Note: the PDK is modified. The flow below ran on ASAP7 with modified .lib files, in which the cells' delays, pin capacitances and power were randomly rescaled. The results are therefore not those of the original ASAP7. The other PDK files (.lef, .gds, wire RC) are unchanged.

`config.mk`:
```
export PLATFORM = asap7
export DESIGN_NAME = seq_alu_acc
export DESIGN_NICKNAME = d
export VERILOG_FILES = /design/src/rtl/alu_pkg.sv /design/src/rtl/seq_mult.sv /design/src/rtl/seq_alu_acc.sv
export SDC_FILE = /design/constraint.sdc
export NUM_CORES = 1
export LEC_CHECK = 0
export ABC_AREA = 1
export BUFFER_PORTS_ARGS = -buffer_cell BUFx2_ASAP7_75t_R
export CORE_UTILIZATION = 35
export CORNER = TC
export CTS_BUF_LIST = BUFx8_ASAP7_75t_R
export DETAILED_ROUTE_END_ITERATION = 8
export GPL_TIMING_DRIVEN = 0
export PLACE_DENSITY = 0.57
export SLEW_MARGIN = 5
export SYNTH_ARGS = -nofsm -noshare
export SYNTH_HDL_FRONTEND = slang
export SYNTH_SLANG_ARGS = --single-unit
export TC_NLDM_LIB_FILES = /design/modified/asap7sc7p5t_AO_RVT_TT_nldm_211120.lib /design/modified/asap7sc7p5t_INVBUF_RVT_TT_nldm_220122.lib /design/modified/asap7sc7p5t_OA_RVT_TT_nldm_211120.lib /design/modified/asap7sc7p5t_SIMPLE_RVT_TT_nldm_211120.lib /design/modified/asap7sc7p5t_SEQ_RVT_TT_nldm_220123.lib
```
`constraint.sdc`:
```
# times in ps, capacitances in fF
create_clock -name clk -period 1665 [get_ports clk]
set_input_delay 166.5 -clock clk [delete_from_list [all_inputs] [get_ports clk]]
set_output_delay 166.5 -clock clk [all_outputs]
set_load 2 [all_outputs]
```
`src/rtl/alu_pkg.sv`:
```
// Shared encodings for the sequential accumulator ALU: FSM states,
// operation codes and accumulator-source selects.
package alu_pkg;

    // Control FSM states; the encoding is visible on the state output port.
    typedef enum logic [1:0] {
        S_OFF   = 2'b00,
        S_READY = 2'b01,
        S_RUN   = 2'b10,
        S_ERR   = 2'b11
    } state_e;

    // Operation codes presented on the op input.
    typedef enum logic [2:0] {
        OP_AND  = 3'b000,
        OP_OR   = 3'b001,
        OP_XOR  = 3'b010,
        OP_NOT  = 3'b011,
        OP_ADD  = 3'b100,
        OP_SUB  = 3'b101,
        OP_MUL  = 3'b110,
        OP_PASS = 3'b111
    } op_e;

    // A-operand source on a start; 2'b11 behaves like SEL_PERSIST.
    typedef enum logic [1:0] {
        SEL_PERSIST = 2'b00,
        SEL_LOAD    = 2'b01,
        SEL_CLEAR   = 2'b10
    } sel_e;

endpackage

```
`src/rtl/seq_mult.sv`:
```
// Shift-add multiplier: one multiplier bit per cycle, WIDTH cycles per
// product. done is high during the final step and product then already
// carries the completed sum, so the caller can capture it on that edge.
module seq_mult #(
    parameter int WIDTH = 8
) (
    input  logic                 clk,
    input  logic                 rst,
    input  logic                 start,
    input  logic [WIDTH-1:0]     a,
    input  logic [WIDTH-1:0]     b,
    input  logic                 abort,
    output logic                 busy,
    output logic                 done,
    output logic [2*WIDTH-1:0]   product
);
    localparam int CNT_W = $clog2(WIDTH + 1);

    logic [2*WIDTH-1:0] r_mcand;
    logic [2*WIDTH-1:0] r_prod;
    logic [WIDTH-1:0]   r_mplier;
    logic [CNT_W-1:0]   r_cnt;
    logic               r_busy;
    logic [2*WIDTH-1:0] w_addend;
    logic [2*WIDTH-1:0] w_sum;
    logic               w_last;

    assign w_addend = r_mplier[0] ? r_mcand : {(2*WIDTH){1'b0}};
    assign w_sum    = r_prod + w_addend;
    assign w_last   = r_busy && (r_cnt == CNT_W'(WIDTH - 1));

    // Operand latch on start, then one partial-product step per busy cycle.
    always_ff @(posedge clk) begin
        if (rst) begin
            r_mcand  <= {(2*WIDTH){1'b0}};
            r_prod   <= {(2*WIDTH){1'b0}};
            r_mplier <= {WIDTH{1'b0}};
            r_cnt    <= {CNT_W{1'b0}};
            r_busy   <= 1'b0;
        end else if (abort) begin
            r_busy   <= 1'b0;
        end else if (start) begin
            r_mcand  <= {{WIDTH{1'b0}}, a};
            r_prod   <= {(2*WIDTH){1'b0}};
            r_mplier <= b;
            r_cnt    <= {CNT_W{1'b0}};
            r_busy   <= 1'b1;
        end else if (r_busy) begin
            r_prod   <= w_sum;
            r_mcand  <= r_mcand << 1;
            r_mplier <= r_mplier >> 1;
            r_cnt    <= r_cnt + CNT_W'(1);
            r_busy   <= ~w_last;
        end else begin
            r_busy   <= 1'b0;
        end
    end

    assign busy    = r_busy;
    assign done    = w_last;
    assign product = w_sum;

endmodule

```
`src/rtl/seq_alu_acc.sv`:
```
// Handshaked accumulator ALU. Single-cycle ops write the accumulator on
// the start edge; MUL runs through seq_mult while the FSM sits in RUN and
// parks in ERROR when the product does not fit in WIDTH bits.
module seq_alu_acc
    import alu_pkg::*;
#(
    parameter int WIDTH = 8
) (
    input  logic             clk,
    input  logic             rst,
    input  logic             on,
    input  logic [1:0]       acc_sel,
    input  logic [WIDTH-1:0] num1,
    input  logic [WIDTH-1:0] num2,
    input  logic [2:0]       op,
    input  logic             start,
    input  logic             err_ack,
    output logic [WIDTH-1:0] result,
    output logic             carry,
    output logic             zero,
    output logic             done,
    output logic             busy,
    output logic             error,
    output logic [1:0]       state
);
    state_e             r_state;
    state_e             w_nxt_state;
    logic [WIDTH-1:0]   r_acc;
    logic [WIDTH-1:0]   w_nxt_acc;
    logic [WIDTH-1:0]   w_a_opnd;
    logic               r_carry, w_nxt_carry;
    logic               r_zero,  w_nxt_zero;
    logic               r_done,  w_nxt_done;
    logic [WIDTH:0]     w_alu_res;
    logic               w_mult_start, w_mult_abort;
    logic               w_mult_busy,  w_mult_done;
    logic [2*WIDTH-1:0] w_mult_prod;

    // Single-cycle ALU; bit WIDTH is ADD carry-out or SUB borrow.
    function automatic logic [WIDTH:0] alu_calc(input logic [2:0] f_op,
                                                input logic [WIDTH-1:0] f_a,
                                                input logic [WIDTH-1:0] f_b);
        logic [WIDTH:0] v_res;
        v_res = {(WIDTH+1){1'b0}};
        case (f_op)
            OP_AND:  v_res = {1'b0, f_a & f_b};
            OP_OR:   v_res = {1'b0, f_a | f_b};
            OP_XOR:  v_res = {1'b0, f_a ^ f_b};
            OP_NOT:  v_res = {1'b0, ~f_a};
            OP_ADD:  v_res = {1'b0, f_a} + {1'b0, f_b};
            OP_SUB:  v_res = {1'b0, f_a} - {1'b0, f_b};
            OP_PASS: v_res = {1'b0, f_b};
            default: v_res = {(WIDTH+1){1'b0}};
        endcase
        return v_res;
    endfunction

    // A-operand source for the operation being started.
    always_comb begin
        case (acc_sel)
            SEL_LOAD:  w_a_opnd = num1;
            SEL_CLEAR: w_a_opnd = {WIDTH{1'b0}};
            default:   w_a_opnd = r_acc;
        endcase
    end

    assign w_alu_res = alu_calc(op, w_a_opnd, num2);

    seq_mult #(.WIDTH(WIDTH)) u_mult (
        .clk     (clk),
        .rst     (rst),
        .start   (w_mult_start),
        .a       (w_a_opnd),
        .b       (num2),
        .abort   (w_mult_abort),
        .busy    (w_mult_busy),
        .done    (w_mult_done),
        .product (w_mult_prod)
    );

    // Next-state, accumulator/flag update and multiplier control.
    always_comb begin
        w_nxt_state  = r_state;
        w_nxt_acc    = r_acc;
        w_nxt_carry  = r_carry;
        w_nxt_zero   = r_zero;
        w_nxt_done   = 1'b0;
        w_mult_start = 1'b0;
        w_mult_abort = 1'b0;
        if (!on) begin
            // Power-down wins everywhere; a running multiply is dropped unwritten.
            w_nxt_state  = S_OFF;
            w_mult_abort = w_mult_busy;
        end else begin
            case (r_state)
                S_OFF: begin
                    w_nxt_state = S_READY;
                end
                S_READY: begin
                    if (start) begin
                        if (op == OP_MUL) begin
                            w_mult_start = 1'b1;
                            w_nxt_state  = S_RUN;
                        end else begin
                            w_nxt_acc   = w_alu_res[WIDTH-1:0];
                            w_nxt_carry = w_alu_res[WIDTH];
                            w_nxt_zero  = (w_alu_res[WIDTH-1:0] == {WIDTH{1'b0}});
                            w_nxt_done  = 1'b1;
                        end
                    end else begin
                        w_nxt_state = S_READY;
                    end
                end
                S_RUN: begin
                    if (w_mult_done) begin
                        w_nxt_acc   = w_mult_prod[WIDTH-1:0];
                        w_nxt_carry = 1'b0;
                        w_nxt_zero  = (w_mult_prod[WIDTH-1:0] == {WIDTH{1'b0}});
                        w_nxt_done  = 1'b1;
                        if (w_mult_prod[2*WIDTH-1:WIDTH] != {WIDTH{1'b0}}) begin
                            w_nxt_state = S_ERR;
                        end else begin
                            w_nxt_state = S_READY;
                        end
                    end else if (!w_mult_busy) begin
                        // Multiplier idle while in RUN cannot make progress; recover.
                        w_nxt_state = S_READY;
                    end else begin
                        w_nxt_state = S_RUN;
                    end
                end
                S_ERR: begin
                    if (err_ack) begin
                        w_nxt_state = S_READY;
                    end else begin
                        w_nxt_state = S_ERR;
                    end
                end
                default: begin
                    w_nxt_state = S_READY;
                end
            endcase
        end
    end

    // State, accumulator and flag registers.
    always_ff @(posedge clk) begin
        if (rst) begin
            r_state <= S_READY;
            r_acc   <= {WIDTH{1'b0}};
            r_carry <= 1'b0;
            r_zero  <= 1'b0;
            r_done  <= 1'b0;
        end else begin
            r_state <= w_nxt_state;
            r_acc   <= w_nxt_acc;
            r_carry <= w_nxt_carry;
            r_zero  <= w_nxt_zero;
            r_done  <= w_nxt_done;
        end
    end

    assign result = r_acc;
    assign carry  = r_carry;
    assign zero   = r_zero;
    assign done   = r_done;
    assign busy   = (r_state == S_RUN);
    assign error  = (r_state == S_ERR);
    assign state  = r_state;

endmodule
```
`asap7_excerpts/config.mk`:
```
# From asap7/config.mk (excerpt)
# The design's config.mk overrides what is set with ?=.
export DONT_USE_CELLS          = *x1p*_ASAP7* *xp*_ASAP7*
export DONT_USE_CELLS          += SDF* ICG*
export PLACE_DENSITY ?= 0.60
export MIN_ROUTING_LAYER       ?= M2
export MIN_CLK_ROUTING_LAYER   ?= M4
export MAX_ROUTING_LAYER       ?= M7
```
`asap7_excerpts/tech.lef`:
```
# From asap7/lef/asap7_tech_1x_201209.lef (excerpt)
LAYER M2
  TYPE ROUTING ;
  DIRECTION HORIZONTAL ;
  WIDTH 0.018 ;
  PITCH 0.045 0.036 ;
END M2
LAYER M3
  TYPE ROUTING ;
  DIRECTION VERTICAL ;
  PITCH 0.036 ;
  WIDTH 0.018 ;
END M3
LAYER M4
  TYPE ROUTING ;
  DIRECTION HORIZONTAL ;
  PITCH 0.048 ;
  WIDTH 0.024 ;
END M4
LAYER M5
  TYPE ROUTING ;
  DIRECTION VERTICAL ;
  PITCH 0.048 ;
  WIDTH 0.024 ;
END M5
LAYER M6
  TYPE ROUTING ;
  DIRECTION HORIZONTAL ;
  PITCH 0.064 ;
  WIDTH 0.032 ;
END M6
LAYER M7
  TYPE ROUTING ;
  DIRECTION VERTICAL ;
  PITCH 0.064 ;
  WIDTH 0.032 ;
  TYPE ROUTING ;
  DIRECTION VERTICAL ;
END M7
# From asap7/lef/asap7sc7p5t_28_R_1x_220121a.lef (excerpt)
SITE asap7sc7p5t
  CLASS CORE ;
  SIZE 0.054 BY 0.270 ;
END asap7sc7p5t
```
`asap7_excerpts/setRC.tcl`:
```
# From asap7/setRC.tcl (excerpt)
# kohm/um and fF/um, for estimates until the routed wires are extracted.
set_layer_rc -layer M2 -resistance 4.62311E-02 -capacitance 1.84542E-01
set_layer_rc -layer M3 -resistance 3.63251E-02 -capacitance 1.53955E-01
set_layer_rc -layer M4 -resistance 2.03083E-02 -capacitance 1.89434E-01
set_layer_rc -layer M5 -resistance 1.93005E-02 -capacitance 1.71593E-01
set_layer_rc -layer M6 -resistance 1.18619E-02 -capacitance 1.76146E-01
set_layer_rc -layer M7 -resistance 1.25311E-02 -capacitance 1.47030E-01
set_wire_rc -signal -resistance 3.23151E-02 -capacitance 1.73323E-01
set_wire_rc -clock -resistance 5.13971E-02 -capacitance 1.44549E-01
```
`asap7_excerpts/modified/cells.lib`:
```
/* modified .lib: these are not the original PDK's values */
/* An excerpt, not the whole library; the values are the modified ones that the flow read. Cells:
   for some kinds of gate, the type with the most instances after synthesis (run 1). Some cells of
   the worst setup path after layout (run 1) are included. Some of that path's arcs have their delay
   table, with only the index points near the path's slews and loads. Of an arc's conditions, only
   those that set its delay on the path are kept. The other tables are samples, cut to their first
   index points. Units and nominal conditions, the same in each file, are given once. Everything
   else is left out. */
/* /design/modified/asap7sc7p5t_AO_RVT_TT_nldm_211120.lib (modified) */
library (asap7sc7p5t_AO_RVT_TT_nldm_211120) {
  delay_model : table_lookup;
  capacitive_load_unit (1,ff);
  leakage_power_unit : "1pW";
  time_unit : "1ps";
  voltage_unit : "1V";
  nom_voltage : 0.7;
  lu_table_template (delay_template_7x7_x1) {
    variable_1 : input_net_transition;
    variable_2 : total_output_net_capacitance;
  }
  power_lut_template (power_template_7x7_x1) {
    variable_1 : input_transition_time;
    variable_2 : total_output_net_capacitance;
  }
  cell (AOI21x1_ASAP7_75t_R) {
    area : 0.11664;
    leakage_power () {
      value : 104.106;
    }
    pin (Y) {
      direction : output;
      function : "(!A1 * !B) + (!A2 * !B)";
      timing () {
        related_pin : "A2";
        timing_sense : negative_unate;
        timing_type : combinational;
        cell_rise (delay_template_7x7_x1) {
          index_1 ("5, 10, 20");
          index_2 ("0.36, 0.72");
          values ( \
            "8.9926, 10.4585", \
            "10.4091, 11.8572", \
            "12.7185, 14.3986" \
          );
        }
      }
      internal_power () {
        related_pin : "B";
        when : "(!A1 * !A2)";
        rise_power (power_template_7x7_x1) {
          index_1 ("5, 10, 20");
          index_2 ("0.36, 0.72");
          values ( \
            "0.395705, 0.401862", \
            "0.386743, 0.394401", \
            "0.386334, 0.386239" \
          );
        }
      }
    }
    pin (A1) {
      direction : input;
      capacitance : 1.05689;
      rise_capacitance : 1.04389;
      fall_capacitance : 1.05689;
    }
    pin (A2) {
      direction : input;
      capacitance : 0.915125;
      rise_capacitance : 0.915125;
      fall_capacitance : 0.914342;
    }
    pin (B) {
      direction : input;
      capacitance : 1.07765;
      rise_capacitance : 1.07765;
      fall_capacitance : 1.07578;
    }
  }
}
/* /design/modified/asap7sc7p5t_INVBUF_RVT_TT_nldm_220122.lib (modified) */
library (asap7sc7p5t_INVBUF_RVT_TT_nldm_211120) {
  lu_table_template (delay_template_7x7_x1) {
    variable_1 : input_net_transition;
    variable_2 : total_output_net_capacitance;
  }
  cell (BUFx2_ASAP7_75t_R) {
    area : 0.0729;
    leakage_power () {
      value : 160.983;
    }
    pin (Y) {
      direction : output;
      function : "A";
      timing () {
        related_pin : "A";
        timing_sense : positive_unate;
        timing_type : combinational;
        cell_fall (delay_template_7x7_x1) {
          index_1 ("5, 10, 20");
          index_2 ("2.88, 5.76, 11.52, 23.04");
          values ( \
            "24.5302, 30.5298, 41.5629, 63.0348", \
            "26.4762, 32.4764, 43.5102, 65.0214", \
            "30.5738, 36.4977, 47.6477, 69.1483" \
          );
        }
      }
    }
    pin (A) {
      direction : input;
      capacitance : 0.486194;
      rise_capacitance : 0.486194;
      fall_capacitance : 0.486149;
    }
  }
  cell (INVx1_ASAP7_75t_R) {
    area : 0.04374;
    leakage_power () {
      value : 48.6009;
    }
    pin (Y) {
      direction : output;
      function : "!A";
      timing () {
        related_pin : "A";
        timing_sense : negative_unate;
        timing_type : combinational;
        cell_rise (delay_template_7x7_x1) {
          index_1 ("20, 40, 80");
          index_2 ("2.88, 5.76");
          values ( \
            "38.7312, 59.3972", \
            "51.6721, 73.1303", \
            "70.8955, 99.4049" \
          );
        }
      }
    }
    pin (A) {
      direction : input;
      capacitance : 0.545537;
      rise_capacitance : 0.545537;
      fall_capacitance : 0.545289;
    }
  }
}
/* /design/modified/asap7sc7p5t_OA_RVT_TT_nldm_211120.lib (modified) */
library (asap7sc7p5t_OA_RVT_TT_nldm_211120) {
  lu_table_template (delay_template_7x7_x1) {
    variable_1 : input_net_transition;
    variable_2 : total_output_net_capacitance;
  }
  power_lut_template (power_template_7x7_x1) {
    variable_1 : input_transition_time;
    variable_2 : total_output_net_capacitance;
  }
  cell (OAI21x1_ASAP7_75t_R) {
    area : 0.11664;
    leakage_power () {
      value : 99.4604;
    }
    pin (Y) {
      direction : output;
      function : "(!A1 * !A2) + (!B)";
      timing () {
        related_pin : "B";
        timing_sense : negative_unate;
        timing_type : combinational;
        when : "(!A1 * A2)";
        cell_fall (delay_template_7x7_x1) {
          index_1 ("10, 20, 40, 80");
          index_2 ("0.72, 1.44, 2.88");
          values ( \
            "10.9933, 13.3084, 18.034", \
            "13.9082, 16.8071, 21.6978", \
            "17.8959, 21.7767, 28.07", \
            "23.1318, 28.381, 36.9403" \
          );
        }
      }
      internal_power () {
        related_pin : "B";
        when : "(!A1 * A2)";
        rise_power (power_template_7x7_x1) {
          index_1 ("5, 10");
          index_2 ("0.72, 1.44, 2.88");
          values ( \
            "0.316215, 0.319611, 0.325068", \
            "0.307004, 0.313155, 0.315391" \
          );
        }
      }
    }
    pin (A1) {
      direction : input;
      capacitance : 0.867672;
      rise_capacitance : 0.867672;
      fall_capacitance : 0.855699;
    }
    pin (A2) {
      direction : input;
      capacitance : 0.742948;
      rise_capacitance : 0.742948;
      fall_capacitance : 0.742889;
    }
    pin (B) {
      direction : input;
      capacitance : 0.975538;
      rise_capacitance : 0.973869;
      fall_capacitance : 0.975538;
    }
  }
}
/* /design/modified/asap7sc7p5t_SIMPLE_RVT_TT_nldm_211120.lib (modified) */
library (asap7sc7p5t_SIMPLE_RVT_TT_nldm_211120) {
  lu_table_template (delay_template_7x7_x1) {
    variable_1 : input_net_transition;
    variable_2 : total_output_net_capacitance;
  }
  cell (AND2x2_ASAP7_75t_R) {
    area : 0.08748;
    leakage_power () {
      value : 145.292;
    }
    pin (Y) {
      direction : output;
      function : "(A * B)";
      timing () {
        related_pin : "A";
        timing_sense : positive_unate;
        timing_type : combinational;
        cell_rise (delay_template_7x7_x1) {
          index_1 ("5, 10");
          index_2 ("1.44, 2.88, 5.76");
          values ( \
            "28.8438, 34.1625, 43.4034", \
            "30.6417, 35.9444, 45.2209" \
          );
        }
      }
    }
    pin (A) {
      direction : input;
      capacitance : 0.41566;
      rise_capacitance : 0.41566;
      fall_capacitance : 0.404289;
    }
    pin (B) {
      direction : input;
      capacitance : 0.452637;
      rise_capacitance : 0.452381;
      fall_capacitance : 0.452637;
    }
  }
  cell (FAx1_ASAP7_75t_R) {
    area : 0.20412;
    leakage_power () {
      value : 186.726;
    }
    pin (CON) {
      direction : output;
      function : "(!A * !B) + (!A * !CI) + (!B * !CI)";
    }
    pin (SN) {
      direction : output;
      function : "(A * B * !CI) + (A * !B * CI) + (!A * B * CI) + (!A * !B * !CI)";
      timing () {
        related_pin : "CI";
        timing_sense : non_unate;
        timing_type : combinational;
        cell_fall (delay_template_7x7_x1) {
          index_1 ("80, 160");
          index_2 ("0.72, 1.44");
          values ( \
            "56.032, 71.0814", \
            "70.041, 88.3278" \
          );
        }
      }
    }
    pin (A) {
      direction : input;
      capacitance : 1.64426;
      rise_capacitance : 1.64096;
      fall_capacitance : 1.64426;
    }
    pin (B) {
      direction : input;
      capacitance : 1.79704;
      rise_capacitance : 1.79627;
      fall_capacitance : 1.79704;
    }
    pin (CI) {
      direction : input;
      capacitance : 1.34501;
      rise_capacitance : 1.34307;
      fall_capacitance : 1.34501;
    }
  }
  cell (NAND2x1_ASAP7_75t_R) {
    area : 0.08748;
    leakage_power () {
      value : 72.9884;
    }
    pin (Y) {
      direction : output;
      function : "(!A) + (!B)";
      timing () {
        related_pin : "A";
        timing_sense : negative_unate;
        timing_type : combinational;
        cell_rise (delay_template_7x7_x1) {
          index_1 ("40, 80");
          index_2 ("0.72, 1.44, 2.88");
          values ( \
            "35.6236, 42.2849, 53.6825", \
            "48.7493, 58.1953, 73.4" \
          );
        }
      }
    }
    pin (A) {
      direction : input;
      capacitance : 1.04959;
      rise_capacitance : 1.04959;
      fall_capacitance : 1.01121;
    }
    pin (B) {
      direction : input;
      capacitance : 1.04975;
      rise_capacitance : 1.04817;
      fall_capacitance : 1.04975;
    }
  }
  cell (NOR2x1_ASAP7_75t_R) {
    area : 0.08748;
    leakage_power () {
      value : 52.5202;
    }
    pin (Y) {
      direction : output;
      function : "(!A * !B)";
    }
    pin (A) {
      direction : input;
      capacitance : 0.871183;
      rise_capacitance : 0.838456;
      fall_capacitance : 0.871183;
    }
    pin (B) {
      direction : input;
      capacitance : 0.884947;
      rise_capacitance : 0.884947;
      fall_capacitance : 0.882798;
    }
  }
  cell (NOR2x2_ASAP7_75t_R) {
    area : 0.1458;
    pin (Y) {
      direction : output;
      function : "(!A * !B)";
      timing () {
        related_pin : "B";
        timing_sense : negative_unate;
        timing_type : combinational;
        cell_fall (delay_template_7x7_x1) {
          index_1 ("10, 20, 40");
          index_2 ("1.44, 2.88, 5.76");
          values ( \
            "16.972, 21.5148, 30.5257", \
            "21.837, 27.6483, 37.0307", \
            "28.5235, 36.5218, 48.7342" \
          );
        }
      }
    }
    pin (A) {
      direction : input;
      capacitance : 1.67979;
      rise_capacitance : 1.6205;
      fall_capacitance : 1.67979;
    }
    pin (B) {
      direction : input;
      capacitance : 1.78422;
      rise_capacitance : 1.78422;
      fall_capacitance : 1.77786;
    }
  }
  cell (OR3x1_ASAP7_75t_R) {
    area : 0.08748;
    leakage_power () {
      value : 71.1263;
    }
    pin (Y) {
      direction : output;
      function : "(A) + (B) + (C)";
      timing () {
        related_pin : "C";
        timing_sense : positive_unate;
        timing_type : combinational;
        cell_fall (delay_template_7x7_x1) {
          index_1 ("5, 10, 20");
          index_2 ("0.72, 1.44");
          values ( \
            "29.6382, 33.4278", \
            "30.8184, 34.631", \
            "33.0323, 36.8396" \
          );
        }
      }
    }
    pin (A) {
      direction : input;
      capacitance : 0.544188;
      rise_capacitance : 0.544188;
      fall_capacitance : 0.542259;
    }
    pin (B) {
      direction : input;
      capacitance : 0.508817;
      rise_capacitance : 0.498404;
      fall_capacitance : 0.508817;
    }
    pin (C) {
      direction : input;
      capacitance : 0.50908;
      rise_capacitance : 0.497695;
      fall_capacitance : 0.50908;
    }
  }
  cell (XOR2x2_ASAP7_75t_R) {
    area : 0.16038;
    leakage_power () {
      value : 143.577;
    }
    pin (Y) {
      direction : output;
      function : "(A * !B) + (!A * B)";
      timing () {
        related_pin : "A";
        timing_sense : negative_unate;
        timing_type : combinational;
        when : "B";
        cell_rise (delay_template_7x7_x1) {
          index_1 ("10, 20");
          index_2 ("1.44, 2.88, 5.76");
          values ( \
            "60.8366, 67.6854, 79.4241", \
            "66.6974, 73.4731, 85.1917" \
          );
        }
      }
    }
    pin (A) {
      direction : input;
      capacitance : 0.976087;
      rise_capacitance : 0.889496;
      fall_capacitance : 0.976087;
    }
    pin (B) {
      direction : input;
      capacitance : 1.03035;
      rise_capacitance : 1.03035;
      fall_capacitance : 1.0222;
    }
  }
}
/* /design/modified/asap7sc7p5t_SEQ_RVT_TT_nldm_220123.lib (modified) */
library (asap7sc7p5t_SEQ_RVT_TT_nldm_220123) {
  lu_table_template (delay_template_7x7) {
    variable_1 : input_net_transition;
    variable_2 : total_output_net_capacitance;
  }
  power_lut_template (passive_power_template_7x1) {
    variable_1 : input_transition_time;
  }
  cell (DFFHQNx1_ASAP7_75t_R) {
    area : 0.2916;
    leakage_power () {
      value : 144.734;
    }
    pin (QN) {
      direction : output;
      function : "IQN";
      timing () {
        related_pin : "CLK";
        timing_sense : non_unate;
        timing_type : rising_edge;
        cell_rise (delay_template_7x7) {
          index_1 ("5, 10, 20");
          index_2 ("0.72, 1.44, 2.88");
          values ( \
            "58.607, 64.6981, 74.6186", \
            "60.7641, 66.8621, 76.7848", \
            "64.837, 70.9368, 80.8582" \
          );
        }
      }
    }
    pin (CLK) {
      direction : input;
      capacitance : 0.507968;
      rise_capacitance : 0.50768;
      fall_capacitance : 0.507968;
      internal_power () {
        when : "(!D * !QN)";
        fall_power (passive_power_template_7x1) {
          index_1 ("5, 10");
          values ( \
            "0.533668, 0.530477" \
          );
        }
      }
    }
    pin (D) {
      direction : input;
      capacitance : 0.59794;
      rise_capacitance : 0.59794;
      fall_capacitance : 0.594605;
    }
    ff (IQN,IQNN) {
      clocked_on : "CLK";
      next_state : "!D";
    }
  }
}
```
The following results are with the modified .lib, not the original.
# --- The excerpt's cells in the synthesized netlist (run 1) ---
synth_cells_by_type:
  columns: ["cell_type", "count", "total_area_um2"]
  rows:
  - ["INVx1", 116, 5.074]
  - ["AOI21x1", 78, 9.098]
  - ["OAI21x1", 77, 8.981]
  - ["DFFHQNx1", 58, 16.913]
  - ["OR3x1", 46, 4.024]
  - ["AND2x2", 45, 3.937]
  - ["BUFx2", 30, 2.187]
  - ["NAND2x1", 29, 2.537]
  - ["NOR2x1", 28, 2.449]
  - ["XOR2x2", 6, 0.962]
  - ["NOR2x2", 5, 0.729]
  - ["FAx1", 4, 0.816]
  - ["other types (30)", 231, 25.194]
  - ["all cells", 753, 82.902]

# --- Slew, load and delay along the final worst setup path (run 1) ---
# Extracted parasitics: loads include the wires, and delays are computed at the effective capacitance, not at the whole load.
layout_launch:
  path_type: "input to register"
  port_arrival_ps: 166.5
layout_path_arcs:
  columns: ["cell_type", "arc", "edges", "input_wire_delay_ps", "input_slew_ps", "fanout", "output_load_fF", "arc_delay_ps"]
  rows:
  - ["BUFx2", "A->Y", "fall->fall", 0.0, 0.1, 6, 6.48, 29.6]
  - ["INVx4", "A->Y", "fall->rise", 0.8, 31.4, 5, 4.82, 29.9]
  - ["NOR2x2", "B->Y", "rise->fall", 0.3, 35.5, 4, 3.74, 37.8]
  - ["BUFx3", "A->Y", "fall->fall", 0.2, 44.1, 10, 11.55, 46.5]
  - ["AO21x1", "A1->Y", "fall->fall", 1.1, 38.1, 1, 1.07, 31.5]
  - ["XOR2x2", "A->Y", "fall->rise", 0.1, 13.3, 1, 1.83, 64.6]
  - ["FAx1", "B->CON", "rise->fall", 0.1, 26.6, 2, 1.30, 25.4]
  - ["INVx1", "A->Y", "fall->rise", 0.1, 35.1, 3, 4.22, 58.2]
  - ["FAx1", "CI->SN", "rise->fall", 0.2, 81.0, 1, 1.05, 63.1]
  - ["NAND2x1", "A->Y", "fall->rise", 0.1, 42.4, 1, 1.30, 41.9]
  - ["OAI21x1", "B->Y", "rise->fall", 0.1, 42.4, 1, 1.12, 20.4]
  - ["AOI21x1", "B->Y", "fall->rise", 0.1, 23.9, 1, 1.05, 17.5]
  - ["OAI21x1", "B->Y", "rise->fall", 0.1, 19.8, 2, 2.01, 18.6]
  - ["OR2x2", "A->Y", "fall->fall", 0.3, 23.5, 1, 0.50, 27.4]
  - ["OR2x2", "B->Y", "fall->fall", 0.0, 8.6, 1, 0.59, 23.0]
  - ["OR3x1", "C->Y", "fall->fall", 0.0, 9.2, 1, 0.61, 30.1]
  - ["OR4x1", "B->Y", "fall->fall", 0.0, 12.0, 1, 1.33, 41.5]
  - ["AOI21x1", "A2->Y", "fall->rise", 0.2, 19.6, 1, 0.68, 14.1]
layout_capture:
  arrival_ps: 791.4
  required_time_ps: 1709.0
  setup_slack_ps: 917.6

The following results are with the modified .lib, not the original.
==> results of run 1 <==
## worst max-delay path, delay by kind of cell
kind / cells / cell delay [ps]
AOI/OAI and AO/OA: 5 / 102
xor gates and xnor gates: 1 / 65
adders and majority gates: 2 / 88
buffers and inverters: 4 / 164
and+or+nand+nor: 6 / 202
## worst max-delay path by stage
stage / from / slack, ps / endpoint / depth (start not counted)
final: op[2] / 918 / zero / 18
after global routing: op[2] / 896 / zero / 18
after CTS: op[2] / 917 / zero / 18
after detailed placement: op[2] / 845 / zero / 18
after global placement: op[2] / 844 / zero / 18
after floorplan: op[2] / 946 / zero / 17
## layout by cell type, fill, tap and decap left out, types with 2 or more instances in the layout
cell	count
AND2x2	45
AO32x1	3
AOI21x1	78
AND4x1	2
OR2x2	26
FAx1	4
NAND2x1	29
AO22x1	31
OAI21x1	77
BUFx8	9
OA21x2	25
OR3x1	46
DFFHQNx1	58
INVx1	117
INVx3	6
OAI22x1	3
AOI22x1	5
NAND2x2	7
OA211x2	7
AND3x1	16
BUFx2	60
BUFx4f	2
AO21x1	37
INVx4	5
OR4x1	8
NOR2x2	5
NOR2x1	28
INVx2	17
AOI211x1	15
BUFx3	5
BUFx6f	4
XOR2x2	6
## state kept, by name, summed over array words and instances (netlist names)
register	cells
carry	1
done	1
result	8
state	2
u_mult.busy	1
u_mult.r_cnt	4
u_mult.r_mcand	16
u_mult.r_mplier	8
u_mult.r_prod	16
zero	1
## area by class of cell
cell class | count | area share [%]
flip-flops and latches | 58 | 18.7
multi-input cells | 513 | 61.8
inverters | 141 | 7.46
plain buffers | 41 | 3.81
clock inverters | 5 | 0.388
well taps | 112 | 3.62
clock buffers | 9 | 1.74
repair buffers | 30 | 2.42
## synthesized netlist by cell type
master / n
INVx1: 116
AOI21x1: 78
OAI21x1: 77
DFFHQNx1: 58
OR3x1: 46
AND2x2: 45
AO21x1: 37
AO22x1: 31
BUFx2: 30
NAND2x1: 29
NOR2x1: 28
OR2x2: 26
OA21x2: 25
AND3x1: 16
INVx2: 16
AOI211x1: 15
OR4x1: 8
NAND2x2: 7
OA211x2: 7
XOR2x2: 6
AOI22x1: 5
BUFx3: 5
INVx3: 5
NOR2x2: 5
BUFx6f: 4
FAx1: 4
AO32x1: 3
INVx4: 3
OAI22x1: 3
AND4x1: 2
BUFx4f: 2
AND2x4: 1
AND3x4: 1
AO22x2: 1
AO31x2: 1
AOI221x1: 1
INVx5: 1
NAND3x1: 1
OA22x2: 1
OR2x6: 1
XNOR2x1: 1
XNOR2x2: 1
## cell families (layout without fill, tap and decap cells)
family	count (synthesis)	in the layout	synth area share, %
compound gates	285	285	40.6
xor+xnor	8	8	1.57
fa+ha+maj	4	4	0.985
buf+inv	182	226	12.3
flops	58	58	20.4
simple gates	216	216	24.2
## through the flow
stage	hold WS (ps)	cells	utilization (%)	area (sq um)	power (uW)
after floorplan	74.3	753	-	82.9	63.2
after global placement	78.5	895	38.1	88.4	68.0
after detailed placement	78.6	895	38.1	88.4	68.0
after CTS	80.2	909	38.9	90.3	106
after global routing	82.4	909	38.9	90.3	109
final	79.7	909	38.9	90.3	106
## power breakdown
part | switching, uW | leakage, uW | internal [uW]
Clock | 16.9 | 0.00288 | 22.3
Combinational | 15.2 | 0.0586 | 11.6
Sequential | 0.503 | 0.00802 | 39.3
## per-layer routing
layer  global-route usage [%]  vias up  routed length [microns]
M3                       16.3      251                      969
M6                          0        0                        0
M4                       1.25       28                      110
M1                          -     2592                        -
M5                       1.61        0                       28
M2                       19.4     3525                      854
M7                          0        -                        0
==> impl_metrics.json, run 1 <==
{
  "status": "complete, no violations",
  "timing.rr.end": "result[6]",
  "synth_cell_types": 42,
  "slowest_stage": "XOR2x2",
  "cts-hold-fix-buffers": 0,
  "cts-resized-gates": 0,
  "n_antenna_cell": 0,
  "worstMarginPinSlew_ps": 111,
  "synthCells": 753,
  "gp_congestion": 0.570,
  "critPathMaxStageDelay_ps": 65,
  "min_to": "u_mult.r_mplier[3]",
  "numCtsBuffers": 9,
  "grt_pass1_wl_microns": 3040,
  "vias": 6396,
  "setup_tns_ps": 0,
  "detail-route-antenna-nets": 0,
  "grt.total_usage_pct": 7.97,
  "r2r-start": "u_mult.r_mplier[0]",
  "synth.area.top_cells": "DFFHQNx1 20%, AOI21x1 11%, OAI21x1 11%, INVx1 6.1%, AO22x1 4.9%",
  "startpoint_type": "primary input",
  "syn-cell-area_sq_um": 82.9,
  "layout.nets": 824,
  "syn_nets": 783,
  "required_ps": 1709,
  "cts_htree_levels": 3,
  "period_share_pct": 44.9,
  "grt_pass1_vias": 5848,
  "slew_headroom_pct": 65.5,
  "rows": 56,
  "hp-class": "reg2reg",
  "path_class": "in2reg",
  "whs_path_depth": 2,
  "synth-seq-cells": 58,
  "powerDensity_nw_per_um2": 1170,
  "die_area_sq_um": 302,
  "r2r_slack_ps": 1017,
  "syn_to_final_growth_pct": 8.90,
  "max-vdd-ir-drop_v": 0.000373,
  "clk_pin_slew_worst_paths_ps": 16,
  "r2r_cells": 15,
  "setup_viol": 0,
  "portBuffers": 30,
  "dp_slack_ps": 845,
  "hold_path.startpoint": "u_mult.r_mplier[4]",
  "routedWlPerCell_microns": 2.16,
  "finalWirelength_microns": 1960,
  "syn_avg_cell_area_sq_um": 0.110,
  "clk_latency_ps": 60,
  "seq_area_frac_synth_pct": 20.4,
  "synth.top_cell.area_share_pct": 20.4,
  "dieHeight_microns": 17.4,
  "drc": 0,
  "coreArea_sq_um": 232,
  "hpwlAfterDp_microns": 1600,
  "layout_min_cycle_time_ps": 747,
  "timing.final.ws_setup_ps": 918,
  "fmaxAchievable_mhz": 1340,
  "grt_max_degree": 11,
  "overflow": 0,
  "p_leak_uw": 0.0695,
  "ys_warn_count": 1,
  "cp-end-kind": "register",
  "cts_setup_buffers": 0,
  "drive_above_1_share_pct": 29.7,
  "drt_iter0_drc": 82,
  "drv_cap": 0,
  "fin_skew_ps": 3.09,
  "clockBufferDepth": 2,
  "hold_viol": 0,
  "arrival_ps": 791,
  "start_util_pct": 35.8,
  "cts_sinks": 58,
  "maxSlewViolCount": 0,
  "multiInputGateArea_sq_um": 55.8,
  "cp_max_fo": 10,
  "register_area_sq_um": 16.9,
  "clk_root_buffer_cell": "BUFx8",
  "rsz0062_at_grt": "no",
  "fp.dieW_microns": 17.4,
  "io_pins": 41,
  "fill_cells": 1247,
  "viasPerCell": 7.04,
  "synth_largest_area_cell": "DFFHQNx1",
  "crit_chain": "BUFx2 > INVx4 > NOR2x2 > BUFx3 > AO21x1 > XOR2x2 > FAx1 > INVx1 > FAx1 > NAND2x1 > OAI21x1 > AOI21x1 > OAI21x1 > OR2x2 > OR2x2 > OR3x1 > OR4x1 > AOI21x1",
  "firstDrtPassIters": 4,
  "tritoncts": "done"
}
(Power assumes the default switching activity.)
==> run 2: changes to the inputs <==
--- a/config.mk
+++ b/config.mk
@@ -5,7 +5,7 @@
 export SDC_FILE = /design/constraint.sdc
 export NUM_CORES = 1
 export LEC_CHECK = 0
-export ABC_AREA = 1
+export ABC_AREA = 0
 export BUFFER_PORTS_ARGS = -buffer_cell BUFx2_ASAP7_75t_R
 export CORE_UTILIZATION = 35
 export CORNER = TC
==> constraint.sdc (replaced) <==
# times in ps, capacitances in fF
create_clock -name clk -period 733 [get_ports clk]
set_input_delay 73.3 -clock clk [delete_from_list [all_inputs] [get_ports clk]]
set_output_delay 73.3 -clock clk [all_outputs]
set_load 2 [all_outputs]
The following results are with the modified .lib, not the original.
==> impl_metrics.json, run 2 <==
{
  "fin_skew_ps": 5.14,
  "finalWirelength_microns": 1770,
  "synth_flop_cell": "DFFHQNx1",
  "ys_warn_count": 1,
  "rsz0062_at_grt": "no",
  "overflow": 0,
  "p_leak_uw": 0.0641,
  "syn_avg_cell_area_sq_um": 0.123,
  "routedWlPerCell_microns": 2.32,
  "max-vdd-ir-drop_v": 0.00120,
  "grt_pass1_vias": 5289,
  "synthCells": 606,
  "clk_root_buffer_cell": "BUFx8",
  "hold_path.startpoint": "rst",
  "clk_pin_slew_worst_paths_ps": 21,
  "cts_htree_levels": 3,
  "r2r_slack_ps": 23,
  "synth.area.top_cells": "DFFHQNx1 23%, XNOR2x2 7.7%, AND2x2 4.8%, OAI22x1 4.7%, OA21x2 4.6%",
  "synth.top_cell.area_share_pct": 22.6,
  "worstSetupStartpoint": "u_mult.r_mplier[0]",
  "start_util_pct": 35.9,
  "layout_commonest_cell": "BUFx2",
  "numCtsBuffers": 9,
  "yosys-top-cells-count": "58 x DFFHQNx1, 42 x INVx1, 41 x AND2x2",
  "final_cell_mix": "69 x BUFx2, 58 x DFFHQNx1, 42 x INVx1",
  "cts_sinks": 58,
  "powerDensity_nw_per_um2": 3000,
  "fmaxAchievable_mhz": 1410,
  "gp_congestion": 0.578,
  "clk_latency_ps": 63,
  "fin_cells": 762,
  "drc": 0,
  "period_share_pct": 96.9,
  "drive_above_1_share_pct": 47.1,
  "internal_power_uw": 175,
  "syn-cell-area_sq_um": 74.8,
  "status": "complete, no violations",
  "tritoncts": "done",
  "timing.rr.end": "state[1]",
  "grt.total_usage_pct": 7.72,
  "clockBufferDepth": 2,
  "cp_max_fo": 10,
  "combPwrFrac_pct": 23.6,
  "use_m2_pct": 19.1,
  "grt_max_degree": 13,
  "seq_area_frac_synth_pct": 22.6,
  "layout.nets": 681,
  "synth.most_common_cell": "DFFHQNx1",
  "synth_cell_types": 49,
  "coreArea_sq_um": 209,
  "whs_path_depth": 3,
  "fill_cells": 1035,
  "startpoint_type": "register",
  "firstDrtPassIters": 4,
  "multiInputGateArea_sq_um": 52.0,
  "drv_cap": 0,
  "switching_power_uw": 74.3,
  "n_antenna_cell": 0,
  "die_area_sq_um": 276,
  "synth-async-reset-ratio_pct": 0,
  "setup_viol": 0,
  "viasPerCell": 7.44,
  "dp.cells": 744,
  "register_area_sq_um": 16.9,
  "path_class": "reg2reg",
  "r2r-start": "u_mult.r_mplier[0]",
  "vias": 5668,
  "crit_chain": "BUFx6f > BUFx12f > BUFx3 > BUFx6f > OR2x2 > FAx1 > FAx1 > OA21x2 > OA21x2 > AND3x2 > OA31x2 > XOR2x1 > AND4x1 > AND4x1 > AND5x2 > NOR2x2",
  "hp-class": "in2reg",
  "m4_usage_pct": 1.32,
  "m3_usage_pct": 15.0,
  "power_uw": 250,
  "worstMarginPinSlew_ps": 148,
  "clkPwrFrac_pct": 40.3,
  "synth-seq-cells": 58,
  "arrival_ps": 764,
  "top_usage_layer": "M2",
  "seq_power_share_pct": 36.0,
  "grt_pass1_wl_microns": 2740,
  "syn_to_final_growth_pct": 11.0,
  "maxSlewViolCount": 0,
  "slowest_stage": "AND5x2",
  "cts-hold-fix-buffers": 0,
  "portBuffers": 32,
  "r2r_cells": 16,
  "critPathMaxStageDelay_ps": 69,
  "synth_largest_area_cell": "DFFHQNx1",
  "io_pins": 41,
  "cp-end-kind": "register",
  "min_to": "result[6]",
  "hpwlAfterDp_microns": 1390,
  "top_regs": "u_mult.r_mcand (16), u_mult.r_prod (16)",
  "p_sw_share_pct": 29.8,
  "layout_min_cycle_time_ps": 710,
  "slew_headroom_pct": 53.7,
  "rows": 53,
  "syn_nets": 636,
  "dieHeight_microns": 16.6,
  "hold_viol": 0,
  "drt_iter0_drc": 121,
  "fp.dieW_microns": 16.6,
  "post-route-util_pct": 39.8,
  "detail-route-antenna-nets": 0,
  "required_ps": 787
}
run 2: layer usage:
metal  part of all wire, %  vias up  routed length, microns
M1                       -     2195                       -
M3                      48      239                     844
M6                       0        0                       0
M2                      44     3188                     777
M4                     5.3       46                      94
M5                     2.7        0                      48
M7                       0        -                       0
run 2: worst max-delay path, delay by kind of cell, from the launching register on:
kind | cells | cell delay [ps]
and+or+nand+nor | 6 | 284
AOI/OAI and AO/OA | 3 | 104
DFF | 1 | 67
xor gates and xnor gates | 1 | 46
buffers and inverters | 4 | 118
adders and majority gates | 2 | 78
run 2: how the worst max path moves through the flow:
stage	slack (ps)	cells past startpoint	end
after global placement	-20	16	state[1]
after CTS	2	16	state[1]
final	23	16	state[1]
after global routing	3	16	state[1]
after detailed placement	-24	16	state[1]
after floorplan	56	16	state[1]
run 2: cell families after synthesis:
group,share of synthesized area [%]
and+or+nand+nor,26.6
DFF,22.6
buffers and inverters,7.97
AOI/OAI and AO/OA,27.9
adders and majority gates,3.55
xor gates and xnor gates,11.3
run 2: cell type report:
| cell class | count | area share, % |
|---|---|---|
| flip-flops and latches | 58 | 20.4 |
| clock inverters | 7 | 1.14 |
| clock buffers | 9 | 1.90 |
| well taps | 106 | 3.72 |
| plain buffers | 47 | 4.76 |
| inverters | 46 | 2.53 |
| multi-input cells | 455 | 62.6 |
| repair buffers | 34 | 3.02 |
run 2: what timing repair did:
action | CTS | global route
pin swaps | 1 | 2
endpoints found under the setup margin | 1 | 1
gates resized for setup | 2 | 3
setup buffers | 1 | 1
run 2: power by group through the flow:
stage | registers (uW) | clock network (uW) | logic (uW)
2_1_floorplan | 93.1 | 0 | 48.5
3_3_place_gp | 93.3 | 0 | 58.3
3_5_place_dp | 93.3 | 0 | 58.7
4_1_cts | 90.0 | 102 | 58.9
5_1_grt | 89.9 | 105 | 61.1
6_report | 90.0 | 101 | 59.0
run 2: metrics by stage:
stage                     hold WS (ps)  TNS, ps  cell area (sq um)  setup slack [ps]
after floorplan                   67.1        0               74.8              56.4
after global placement            70.1    -20.4               80.2             -20.4
after detailed placement          68.8    -24.3               80.2             -24.3
after CTS                         49.7        0               82.9              1.85
after global routing              49.2        0               83.0              2.81
final                             50.1        0               83.0              23.0
==> run 3: changes to the inputs <==
--- a/config.mk
+++ b/config.mk
@@ -7,14 +7,16 @@
 export LEC_CHECK = 0
 export ABC_AREA = 0
 export BUFFER_PORTS_ARGS = -buffer_cell BUFx2_ASAP7_75t_R
+export CORE_MARGIN = 0.5
 export CORE_UTILIZATION = 35
 export CORNER = TC
 export CTS_BUF_LIST = BUFx8_ASAP7_75t_R
 export DETAILED_ROUTE_END_ITERATION = 8
 export GPL_TIMING_DRIVEN = 0
-export PLACE_DENSITY = 0.57
 export SLEW_MARGIN = 5
 export SYNTH_ARGS = -nofsm -noshare
 export SYNTH_HDL_FRONTEND = slang
+export SYNTH_HIERARCHICAL = 1
+export SYNTH_MINIMUM_KEEP_SIZE = 0
 export SYNTH_SLANG_ARGS = --single-unit
 export TC_NLDM_LIB_FILES = /design/modified/asap7sc7p5t_AO_RVT_TT_nldm_211120.lib /design/modified/asap7sc7p5t_INVBUF_RVT_TT_nldm_220122.lib /design/modified/asap7sc7p5t_OA_RVT_TT_nldm_211120.lib /design/modified/asap7sc7p5t_SIMPLE_RVT_TT_nldm_211120.lib /design/modified/asap7sc7p5t_SEQ_RVT_TT_nldm_220123.lib
The following results are with the modified .lib, not the original.
==> impl_metrics.json, run 3 <==
{
  "seq_power_share_pct": 35.8,
  "clk_latency_ps": 61,
  "dp_slack_ps": -71.9,
  "clkPwrFrac_pct": 36.7,
  "clk_root_buffer_cell": "BUFx8",
  "clockBufferDepth": 2,
  "syn_avg_cell_area_sq_um": 0.119,
  "synthXorXnorAreaFrac_pct": 11.8,
  "r2r-start": "u_mult/r_mplier[0]",
  "drc": 0,
  "firstDrtPassIters": 4,
  "final_cell_mix": "92 x BUFx2, 72 x INVx1, 58 x DFFHQNx1",
  "cp-end-kind": "register",
  "crit_chain": "BUFx6f > BUFx12f > BUFx12f > OR2x2 > FAx1 > INVx2 > OA21x2 > OR3x1 > AO33x2 > AO21x2 > XNOR2x2 > XNOR2x2 > OR4x1 > OA21x2 > AO21x1 > AO221x1 > AND4x1",
  "power_uw": 255,
  "vias": 6765,
  "syn-cell-area_sq_um": 84.8,
  "start_util_pct": 35.5,
  "layout_min_cycle_time_ps": 699,
  "synth_cell_types": 50,
  "routedWlPerCell_microns": 2.21,
  "synth-simple-area-share_pct": 26.7,
  "viasPerCell": 7.58,
  "setup_viol": 0,
  "numCtsBuffers": 9,
  "syn_to_final_growth_pct": 11.3,
  "cts-hold-fix-buffers": 0,
  "min_to": "state[0]",
  "synth_comb_area_leader": "compound AO/OA/AOI/OAI gates",
  "drv_cap": 0,
  "finalWirelength_microns": 1980,
  "overflow": 0,
  "synth_compound_gate_area_share_pct": 27.1,
  "detail-route-antenna-nets": 0,
  "cts_sinks": 58,
  "post-route-util_pct": 39.5,
  "grt.total_usage_pct": 8.70,
  "fin_skew_ps": 3.79,
  "combPwrFrac_pct": 27.5,
  "portBuffers": 39,
  "slew_headroom_pct": 65.6,
  "status": "complete, no violations",
  "worstMarginPinSlew_ps": 110,
  "seq_area_frac_synth_pct": 20.0,
  "rsz0062_at_grt": "no",
  "coreArea_sq_um": 239,
  "cp_max_fo": 14,
  "tritoncts": "done",
  "synth.most_common_cell": "INVx1",
  "fp.dieW_microns": 16.6,
  "drive_above_1_share_pct": 44.7,
  "hp-class": "in2reg",
  "grt_pass1_vias": 5928,
  "fin_cells": 893,
  "p_leak_uw": 0.0789,
  "cts_htree_levels": 3,
  "synth.top_cell.area_share_pct": 20.0,
  "grt_pass1_wl_microns": 3070,
  "synth.area.top_cells": "DFFHQNx1 20%, XNOR2x2 8.5%, BUFx2 4.6%, OA211x2 4.1%, INVx1 3.8%",
  "synth-seq-cells": 58,
  "ys_warn_count": 33,
  "synth-async-reset-ratio_pct": 0,
  "hpwlAfterDp_microns": 1480,
  "synth-adder-area-share_pct": 3.44,
  "slowest_stage": "DFFHQNx1",
  "max-vdd-ir-drop_v": 0.000830,
  "yosys-top-cells-count": "73 x INVx1, 58 x DFFHQNx1, 53 x BUFx2",
  "startpoint_type": "register",
  "rows": 57,
  "timing.rr.end": "state[1]",
  "fmaxAchievable_mhz": 1430,
  "whs_path_depth": 2,
  "gp_congestion": 0.599,
  "die_area_sq_um": 274,
  "synth_flop_cell": "DFFHQNx1",
  "clk_pin_slew_worst_paths_ps": 17,
  "syn_nets": 742,
  "dieHeight_microns": 16.6,
  "critPathMaxStageDelay_ps": 82,
  "io_pins": 41,
  "r2r_cells": 17,
  "layout.nets": 802,
  "hold_path.startpoint": "on",
  "maxSlewViolCount": 0,
  "required_ps": 789,
  "dp.cells": 867,
  "p_sw_share_pct": 29.4,
  "n_antenna_cell": 0,
  "path_class": "reg2reg",
  "top_regs": "u_mult/r_mcand (16), u_mult/r_prod (16)",
  "drt_iter0_drc": 180,
  "internal_power_uw": 180,
  "r2r_slack_ps": 34,
  "hold_viol": 0,
  "layout_commonest_cell": "BUFx2",
  "timing.final.ws_setup_ps": 33.6,
  "synth_largest_area_cell": "DFFHQNx1",
  "grt_max_degree": 11,
  "powerDensity_nw_per_um2": 2710,
  "arrival_ps": 755,
  "period_share_pct": 95.4,
  "synthCells": 714,
  "switching_power_uw": 74.9
}
## run 3: changes by cell type in the layout (fill, tap and decap cells not counted), sizes merged, moves of 8 or more
cell	change
OR5	+11
OA21	-13
OAI22	-21
INV	+31
BUF	+39
AO22	+10
AO32	+8
OA211	+8
AND3	+9
OR2	-9
NAND2	+9
OR4	+16
XNOR2	+14
## run 3: per-layer routing
metal | vias to the layer above | global-route usage (%) | wire length (microns)
M1 | 2617 | - | -
M2 | 3762 | 22.4 | 858
M3 | 336 | 16.6 | 949
M4 | 50 | 1.21 | 125
M5 | 0 | 2.19 | 43
M6 | 0 | 0 | 0
M7 | - | 0 | 0
## run 3: power by group through the flow
stage	clock [uW]	sequential, uW	combinational, uW
2_1_floorplan	0	94.3	56.4
3_3_place_gp	0	94.5	69.2
3_5_place_dp	0	94.5	69.3
4_1_cts	94.9	91.4	70.2
5_1_grt	98.5	91.4	73.1
6_report	93.5	91.4	70.2
## run 3: cells by family after synthesis
logic type	Yosys count
flops	58
compound gates	184
simple gates	243
buf+inv	147
fa+ha+maj	21
xor+xnor	61
## run 3: critical path, delay by kind of cell (launching register included)
family / cells / cell delay (ps)
XOR/XNOR: 2 / 131
flip-flops: 1 / 82
buffers and inverters: 4 / 121
adder cells (fa/ha/maj): 1 / 32
AO/OA/AOI/OAI: 6 / 198
AND/OR/NAND/NOR: 4 / 123
## run 3: how the worst max path moves through the flow
stage / from / endpoint / slack (ps) / cells past startpoint
floorplan: u_mult/r_mplier[0] / state[1] / 4 / 19
global placement: u_mult/r_mplier[0] / state[1] / -69 / 20
detailed placement: u_mult/r_mplier[0] / state[1] / -72 / 20
CTS: u_mult/r_mplier[0] / state[1] / 1 / 19
global route: u_mult/r_mplier[0] / state[1] / 14 / 17
finish: u_mult/r_mplier[0] / state[1] / 34 / 17
## run 3: area by class of cell
cell class              instances  area [sq um]
inverters                      76          3.44
plain buffers                  69          6.04
repair buffers                 51          3.89
multi-input cells             509          58.6
flip-flops and latches         58          16.9
fillers                      1211           144
clock buffers                   9          1.57
well taps                     114          3.32
clock inverters                 7         0.525
## run 3: repair_timing
item | in CTS | in global routing
setup endpoints to repair | 2 | 1
setup buffers | 4 | 8
pin swaps | 6 | 6
gates resized for setup | 8 | 0
## run 3: stage by stage
stage	setup TNS (ps)	hold slack, ps	cell area (sq um)
2_1_floorplan	0	65.7	84.9
3_3_place_gp	-101	67.9	91.1
3_5_place_dp	-108	67.7	91.1
4_1_cts	0	44.3	94.0
5_1_grt	0	43.7	94.3
6_report	0	46.8	94.3
